$ cat config.mk
export PLATFORM = asap7
export DESIGN_NAME = ex_mem_reg
export DESIGN_NICKNAME = d
export VERILOG_FILES = /design/src/rtl/ex_mem_reg.sv
export SDC_FILE = /design/constraint.sdc
export NUM_CORES = 1
export LEC_CHECK = 0
export BUFFER_PORTS_ARGS = -buffer_cell BUFx2_ASAP7_75t_R
export CORE_AREA = 1.5 1.5 20.3 22.4
export CORNER = TC
export CTS_CLUSTER_DIAMETER = 8
export DETAILED_ROUTE_END_ITERATION = 8
export DIE_AREA = 0 0 21.8 23.9
export PLACE_DENSITY = 0.61
export SYNTH_ARGS = -nofsm -noshare
export SYNTH_HDL_FRONTEND = slang
export SYNTH_SLANG_ARGS = --single-unit
$ cat constraint.sdc
# times in ps, capacitances in fF
create_clock -name clk -period 520 [get_ports clk]
set_clock_uncertainty 20 [all_clocks]
set_input_delay 52 -clock clk [delete_from_list [all_inputs] [get_ports clk]]
set_output_delay 52 -clock clk [all_outputs]
set_load 1 [all_outputs]
$ cat src/rtl/ex_mem_reg.sv
// ex_mem_reg: EX/MEM pipeline register with branch resolution.
//
// Captures the EX-stage instruction into the MEM stage. It also resolves
// conditional branches and jumps into a one-cycle registered fetch redirect,
// and keeps saturating counts of resolved and taken conditional branches.
//
// Ports
//   clk, rst             clock, synchronous active-high reset
//   stall_i, flush_i     hold all state / load a bubble (stall wins)
//   ex_*_i               EX-stage instruction, ALU result and flags, control
//   mem_*_o              registered MEM-stage copies of the EX fields
//   redirect_o           one-cycle pulse per captured taken branch/jump
//   redirect_pc_o        target of the most recent redirect
//   br_cnt_o             resolved conditional branches (saturating)
//   br_taken_cnt_o       taken conditional branches (saturating)
module ex_mem_reg #(
  parameter int CNT_W = 16
) (
  input  logic             clk,
  input  logic             rst,
  input  logic             stall_i,
  input  logic             flush_i,
  input  logic             ex_valid_i,
  input  logic [31:0]      ex_alu_c_i,
  input  logic             ex_zero_i,
  input  logic             ex_sign_i,
  input  logic             ex_ovf_i,
  input  logic             ex_carry_i,
  input  logic [2:0]       ex_br_type_i,
  input  logic             ex_jal_i,
  input  logic             ex_jalr_i,
  input  logic [31:0]      ex_pc_i,
  input  logic [31:0]      ex_imm_i,
  input  logic [31:0]      ex_rs2_data_i,
  input  logic [4:0]       ex_rd_i,
  input  logic             ex_regwrite_i,
  input  logic             ex_memread_i,
  input  logic             ex_memwrite_i,
  input  logic [1:0]       ex_wdsel_i,
  input  logic [2:0]       ex_dm_type_i,
  output logic             mem_valid_o,
  output logic [31:0]      mem_alu_c_o,
  output logic [31:0]      mem_rs2_data_o,
  output logic [31:0]      mem_pc4_o,
  output logic [4:0]       mem_rd_o,
  output logic             mem_regwrite_o,
  output logic             mem_memread_o,
  output logic             mem_memwrite_o,
  output logic [1:0]       mem_wdsel_o,
  output logic [2:0]       mem_dm_type_o,
  output logic             redirect_o,
  output logic [31:0]      redirect_pc_o,
  output logic [CNT_W-1:0] br_cnt_o,
  output logic [CNT_W-1:0] br_taken_cnt_o
);

  localparam logic [2:0] BR_NONE = 3'd0;
  localparam logic [2:0] BR_BEQ  = 3'd1;
  localparam logic [2:0] BR_BNE  = 3'd2;
  localparam logic [2:0] BR_BLT  = 3'd3;
  localparam logic [2:0] BR_BGE  = 3'd4;
  localparam logic [2:0] BR_BLTU = 3'd5;
  localparam logic [2:0] BR_BGEU = 3'd6;

  // Counters stick at all-ones instead of wrapping.
  function automatic logic [CNT_W-1:0] sat_inc(input logic [CNT_W-1:0] v);
    return (&v) ? v : v + 1'b1;
  endfunction

  logic        is_branch;
  logic        cond;
  logic        is_jump;
  logic        taken;
  logic [31:0] target;
  logic        load;

  // EX-stage resolution (combinational, ahead of the p1 register)
  always_comb begin
    cond      = 1'b0;
    is_branch = 1'b1;
    case (ex_br_type_i)
      BR_BEQ:  cond = ex_zero_i;
      BR_BNE:  cond = ~ex_zero_i;
      BR_BLT:  cond = ex_sign_i ^ ex_ovf_i;
      BR_BGE:  cond = ~(ex_sign_i ^ ex_ovf_i);
      BR_BLTU: cond = ex_carry_i;
      BR_BGEU: cond = ~ex_carry_i;
      default: is_branch = 1'b0;  // none and reserved
    endcase
  end

  // A jump overrides any branch type carried alongside it.
  assign is_jump = ex_jal_i | ex_jalr_i;
  assign taken   = ex_valid_i & ((is_branch & cond) | is_jump);
  assign target  = ex_jalr_i ? {ex_alu_c_i[31:1], 1'b0} : ex_pc_i + ex_imm_i;
  assign load    = ~stall_i & ~flush_i;

  // MEM-stage register (p1)
  always_ff @(posedge clk) begin
    if (rst) begin
      mem_valid_o    <= 1'b0;
      mem_alu_c_o    <= '0;
      mem_rs2_data_o <= '0;
      mem_pc4_o      <= '0;
      mem_rd_o       <= '0;
      mem_regwrite_o <= 1'b0;
      mem_memread_o  <= 1'b0;
      mem_memwrite_o <= 1'b0;
      mem_wdsel_o    <= '0;
      mem_dm_type_o  <= '0;
      redirect_o     <= 1'b0;
      redirect_pc_o  <= '0;
      br_cnt_o       <= '0;
      br_taken_cnt_o <= '0;
    end else if (stall_i) begin
      // Held instruction has already redirected once; do not repeat it.
      redirect_o <= 1'b0;
    end else if (flush_i) begin
      mem_valid_o    <= 1'b0;
      mem_regwrite_o <= 1'b0;
      mem_memread_o  <= 1'b0;
      mem_memwrite_o <= 1'b0;
      redirect_o     <= 1'b0;
    end else if (load) begin
      mem_valid_o    <= ex_valid_i;
      mem_alu_c_o    <= ex_alu_c_i;
      mem_rs2_data_o <= ex_rs2_data_i;
      mem_pc4_o      <= ex_pc_i + 32'd4;
      mem_rd_o       <= ex_rd_i;
      mem_regwrite_o <= ex_valid_i & ex_regwrite_i;
      mem_memread_o  <= ex_valid_i & ex_memread_i;
      mem_memwrite_o <= ex_valid_i & ex_memwrite_i;
      mem_wdsel_o    <= ex_wdsel_i;
      mem_dm_type_o  <= ex_dm_type_i;
      redirect_o     <= taken;
      if (taken) redirect_pc_o <= target;
      if (ex_valid_i && is_branch) begin
        br_cnt_o <= sat_inc(br_cnt_o);
        if (cond) br_taken_cnt_o <= sat_inc(br_taken_cnt_o);
      end
    end
  end

endmodule

==> impl_metrics.yaml, run 1 <==
run_status:
  status: "finished clean"
drt:
  drt-m2-wl_um: 1680
  drc: 0
  drt-total-wl_um: 4340
  dr.pass1.iters: 4
  m4WireLength_um: 372
  num_vias: 12700
  routedWlPerCell_um: 2.41
  viasPerCell: 7.05
  first_iter_violations: 208
  postRouteAntennaNets: 0
  wl_m3_um: 2020
clocking:
  cts_setup_buffers: 0
  cts_buffer_depth: 2
  post_cts_resized: 0
  cts_made_buffers: 17
  cts_hold_buf: 111
  cts_root_buffer: "BUFx4"
  path_clk_slew_ps: 18
  tritoncts: "done"
  cts.sinks: 175
  cts_max_level: 4
  clk_latency_ps: 89
global_routing:
  grt_overflow: 0
  grt_pass1_wl_um: 6480
  first_global_vias: 11700
  track_usage_pct: 9.83
  grt_max_degree: 94
critical_path:
  path_class: "in2reg"
  crit_top_cell: "AND5x2"
  crit_path_top_delay_cell: "AND5x2"
  end_kind: "flop"
  critPathMaxFanout: 10
  path_cells: "BUFx2 -> BUFx2 -> AND5x2 -> AND5x2 -> AND5x2 -> AND5x2 -> AND5x2 -> AND5x2 -> XNOR2x1 -> BUFx2 -> AOI21x1"
  rr_endpoint: "br_taken_cnt_o[14]$_SDFFE_PP0P_"
  worst-endpoint-required_ps: 571
  max_stage_delay_ps: 51
  r2r_cells: 8
  rrSetupSlack_ps: 141
  reg2reg_from: "br_taken_cnt_o[0]$_SDFFE_PP0P_"
  arrival_ps: 445
  worst_setup_path_start_kind: "input port"
die:
  num_rows: 76
  die_x_um: 21.8
  core_sq_um: 385
  start_util_pct: 39.8
  die_y_um: 23.9
  ios: 330
  dieArea_sq_um: 521
logic_synthesis:
  synth_flop_cell: "DFFHQNx1"
  syn_nets: 1392
  synth.area.top_cells: "DFFHQNx1 33%, OA211x2 9.7%, OR3x1 5.9%, XOR2x2 5.4%, INVx1 5.3%"
  synth-seq-cells: 175
  syn_area_sq_um: 153
  synth.distinct_cells: 42
  synthArstFlopShare_pct: 0
  synth_top_area_share_pct: 33.3
  yosys_warnings: 1
  syn_inst: 1236
  synth_top_area_cell: "DFFHQNx1"
  ys_seq_area_share_pct: 33.3
  synth.avg_cell_area_sq_um: 0.124
timing:
  fin_crit_sh_pct: 75.8
  setup_viol: 0
  fmax_mhz: 2540
  fin_tns_setup_ps: 0
  tightest_slew_ps: 281
  slew_viol_final: 0
  finalCriticalPeriod_ps: 394
  fin_hold_ws_ps: 4.57
  finalHoldViolations: 0
  rsz0062_at_grt: "false"
  relSlewSlack_pct: 12.1
placement:
  dpl.hpwl_um: 3310
  place.gp.congestion: 0.574
  place.port_buffers: 329
power:
  p_leak_uw: 0.171
  ir_drop_mv: 2.06
  power_density_mw_per_mm2: 5600
cells_and_area:
  multi_input_area_sq_um: 87.9
  drive_gt1_share_pct: 53.4
  final_cell_mix: "442 x BUFx2, 186 x INVx1, 175 x DFFHQNx1"
  nNetsFinal: 1787
  nFillCells: 2175
  syn_to_final_growth_pct: 24.8
  mostFrequentLayoutCell: "BUFx2"
  diodes: 0
  final_util_pct: 49.7
  final-seq-area_sq_um: 51.0
worst_hold_path:
  hp-start: "ex_alu_c_i[30]"
  hold_depth: 4
  min_to: "redirect_pc_o[30]$_SDFFE_PP0P_"
  hp-class: "in2reg"
flow_run:
  cap_violations: 0
==> worst max path at each step <==
stage / cells past startpoint / end / slack [ps] / startpoint
6_report: 11 / mem_pc4_o[31]$_SDFFE_PP0P_ / 126 / ex_pc_i[2]
5_1_grt: 11 / mem_pc4_o[31]$_SDFFE_PP0P_ / 128 / ex_pc_i[2]
4_1_cts: 11 / mem_pc4_o[31]$_SDFFE_PP0P_ / 135 / ex_pc_i[2]
3_5_place_dp: 9 / mem_pc4_o[29]$_SDFFE_PP0P_ / 71 / ex_pc_i[2]
3_3_place_gp: 9 / mem_pc4_o[29]$_SDFFE_PP0P_ / 72 / ex_pc_i[2]
2_1_floorplan: 9 / mem_pc4_o[29]$_SDFFE_PP0P_ / 103 / ex_pc_i[3]
==> cells in the mapped netlist, types with 6 or more instances <==
| master | instances |
|---|---|
| DFFHQNx1 | 175 |
| OR2x2 | 36 |
| OR4x1 | 8 |
| OA211x2 | 127 |
| AND2x2 | 79 |
| XOR2x2 | 52 |
| MAJx2 | 20 |
| INVx1 | 187 |
| BUFx2 | 64 |
| AOI21x1 | 18 |
| NAND3x1 | 7 |
| AND3x1 | 51 |
| AOI211x1 | 7 |
| AO21x1 | 59 |
| OAI21x1 | 12 |
| AO221x1 | 16 |
| AND4x1 | 16 |
| NOR2x1 | 22 |
| NAND2x1 | 62 |
| AO32x1 | 9 |
| AND5x2 | 6 |
| OR3x1 | 104 |
| XNOR2x2 | 35 |
| OA21x2 | 31 |
==> critical path: cells and delay by family <==
family	cells	cell delay [ps]
AND/OR/NAND/NOR	6	291
XOR/XNOR	1	22
buffers and inverters	3	68
AO/OA/AOI/OAI	1	9
==> flip-flops by register name, indices dropped and copies added, names as in the netlist <==
| signal | count |
|---|---|
| mem_alu_c_o | 32 |
| mem_pc4_o | 32 |
| mem_rs2_data_o | 32 |
| redirect_pc_o | 32 |
| br_cnt_o | 16 |
| br_taken_cnt_o | 16 |
| mem_rd_o | 5 |
| mem_dm_type_o | 3 |
| mem_wdsel_o | 2 |
| mem_memread_o | 1 |
| mem_memwrite_o | 1 |
| mem_regwrite_o | 1 |
| mem_valid_o | 1 |
| redirect_o | 1 |
==> kinds of logic (layout without fill, tap and decap cells) <==
family	Yosys count	after routing	share of synthesized area [%]
AND/OR/NAND/NOR	397	397	24.2
buffers and inverters	261	669	9.19
adder cells (fa/ha/maj)	21	21	1.85
flip-flops	175	175	33.3
AO/OA/AOI/OAI	293	293	22.0
XOR/XNOR	89	89	9.35
==> report_power, final <==
group,internal [uW],switching [uW]
Combinational,139,123
Clock,207,170
Sequential,423,8.18
==> area by class of cell <==
class	instances	area share [%]
clock buffers	23	2.56
multi-input cells	800	46.0
clock inverters	9	0.634
flip-flops and latches	175	26.7
inverters	187	4.30
repair buffers	450	17.4
well taps	152	2.32
==> metal layers <==
layer	up-vias	share of wire (%)	global-route usage [%]
M1	4998	-	-
M2	6772	39	21.1
M3	668	47	19.4
M4	218	8.6	3.58
M5	4	6.1	3.98
M6	0	0	0
M7	-	0	0
==> metrics by stage <==
stage / power [uW] / cell area (sq um) / cells / setup WS, ps
final: 1070 / 191 / 1796 / 126
after global routing: 1100 / 191 / 1796 / 128
after CTS: 1080 / 191 / 1794 / 135
after detailed placement: 693 / 177 / 1651 / 70.5
after global placement: 692 / 177 / 1651 / 71.6
after floorplan: 623 / 153 / 1236 / 103
(Power assumes the default switching activity.)
==> run 2, diff against run 1 <==
PLACE_DENSITY = 0.63   (was 0.61)
clock period = 323 ps   (was 520 ps; I/O delays follow)
==> impl_metrics.yaml, run 2 (synthesis gave the netlist of run 1 again) <==
drt:
  first_iter_violations: 216
  num_vias: 14400
  dr.pass1.iters: 4
  postRouteAntennaNets: 0
  wl_m3_um: 2220
  drc: 0
  routedWlPerCell_um: 2.20
  drt-m2-wl_um: 1750
  m4WireLength_um: 460
  viasPerCell: 6.73
  drt-total-wl_um: 4700
timing:
  fin_ws_ps: -9.67
  finalCriticalPeriod_ps: 333
  rsz0062_at_grt: "true"
  relSlewSlack_pct: 17.7
  setup_viol: 7
  tightest_slew_ps: 263
  fin_crit_sh_pct: 103
  finalHoldViolations: 0
  slew_viol_final: 0
  fin_tns_setup_ps: -46.7
  fmax_mhz: 3010
cells_and_area:
  final_cell_area_sq_um: 219
  syn_to_final_growth_pct: 43.3
  nNetsFinal: 2127
  drive_gt1_share_pct: 61.7
  mostFrequentLayoutCell: "BUFx2"
  final_cell_mix: "601 x BUFx2, 185 x INVx1, 177 x BUFx3"
  diodes: 0
  multi_input_area_sq_um: 88.4
  final-seq-area_sq_um: 51.0
  fin_cells: 2136
  nFillCells: 2063
critical_path:
  path_cells: "OR5x1 -> OR4x1 -> NOR2x1 -> OR4x1 -> OR3x1 -> OR2x2 -> OR3x1 -> AND3x1"
  arrival_ps: 387
  path_delay_family: "simple AND/OR/NAND/NOR gates"
  path_class: "reg2reg"
  crit_path_top_delay_cell: "OR5x1"
  crit_buf_inv: 0
  worst_setup_path_start_kind: "flop"
  critPathMaxFanout: 5
  worst-endpoint-required_ps: 377
  end_kind: "flop"
  max_stage_delay_ps: 55
worst_hold_path:
  hp-class: "in2reg"
power:
  ir_drop_mv: 3.26
  p_leak_uw: 0.211
  power_density_mw_per_mm2: 8090
  total_power_uw: 1770
run_status:
  status: "finished, violations left"
  violations: "setup timing"
die:
  ios: 330
  die_x_um: 21.8
  num_rows: 76
  die_y_um: 23.9
  start_util_pct: 39.8
  dieArea_sq_um: 521
  core_sq_um: 385
placement:
  dpl.hpwl_um: 3510
  place_inst: 1826
  postPlaceCellArea_sq_um: 193
  place.gp.congestion: 0.583
  place.port_buffers: 329
clocking:
  cts_made_buffers: 17
  cts.sinks: 175
  path_clk_slew_ps: 17
  clk_latency_ps: 88
  cts_root_buffer: "BUFx4"
  cts_max_level: 4
  cts_buffer_depth: 2
  tritoncts: "done"
global_routing:
  grt_max_degree: 92
  first_global_vias: 13400
  track_usage_pct: 10.7
  grt_pass1_wl_um: 7090
  grt_overflow: 0
flow_run:
  cap_violations: 0
==> run 2: changes by cell type in the layout (fill, tap and decap cells not counted), moves of 2 or more <==
cell    previous run  this run
BUFx3              2       177
INVx6              5         3
AND4x1            16        14
AND2x2            79        76
INVx3              1         3
AND4x2             1         3
BUFx2            442       601
BUFx6f             6        12
AND2x4             0         3
==> run 2: tightest hold or removal path, stage by stage <==
cell and delay (ps):
BUFx2 14, BUFx2 16, BUFx2 15, OR3x1 13, OA211x2 22
==> run 2: path summary, 6_finish.rpt <==
kind | slack (ps) | endpoint | from | cells past startpoint
worst max-delay path | -10 | br_taken_cnt_o[10]$_SDFFE_PP0P_ | br_taken_cnt_o[0]$_SDFFE_PP0P_ | 8
worst min-delay path | 5 | mem_alu_c_o[0]$_SDFFE_PP0P_ | ex_alu_c_i[0] | 5
worst max register to register | -10 | br_taken_cnt_o[10]$_SDFFE_PP0P_ | br_taken_cnt_o[0]$_SDFFE_PP0P_ | 8
worst min register to register | 43 | br_taken_cnt_o[14]$_SDFFE_PP0P_ | br_taken_cnt_o[15]$_SDFFE_PP0P_ | 1
==> run 2: area by class of cell <==
type | instances | share of cell area (%)
clock buffer | 22 | 2.03
clock inverter | 10 | 0.771
inverter | 187 | 3.75
multi-input combinational | 800 | 40.3
sequential | 175 | 23.3
tap | 152 | 2.02
timing repair buffer | 790 | 27.8
==> run 2: metrics by stage <==
| step | util, % | setup slack [ps] | hold slack (ps) |
|---|---|---|---|
| 4_1_cts | 56.8 | -10.7 | 0.0842 |
| 5_1_grt | 57.0 | -17.8 | 0.0575 |
| 3_3_place_gp | 50.1 | -50.4 | 38.4 |
| 3_5_place_dp | 50.1 | -52.6 | 38.9 |
| 2_1_floorplan | - | -46.9 | 20.1 |
| 6_report | 57.0 | -9.67 | 5.29 |
==> run 2: metal layers <==
layer  up-vias  part of all wire (%)  GRT usage, %
M7           -                     0             0
M6           0                     0             0
M5           4                   5.9          3.97
M4         233                   9.8          4.17
M3         848                    47          21.7
M2        7613                    37          22.4
M1        5678                     -             -
==> run 2: power breakdown <==
group | total [uW] | switching [uW] | internal (uW)
Clock | 579 | 274 | 304
Combinational | 502 | 217 | 285
Sequential | 693 | 12.6 | 681
Total | 1770 | 504 | 1270
==> run 2: timing repair <==
| action | 4_1_cts | 5_1_grt |
|---|---|---|
| setup endpoints to repair | 7 | 14 |
| endpoints found under the hold margin | 130 | 8 |
| gates resized for setup | 2 | 2 |
| hold buffers | 264 | 8 |
| setup buffers | 2 | 4 |
| gates cloned | 0 | 0 |
| pin swaps | 12 | 12 |
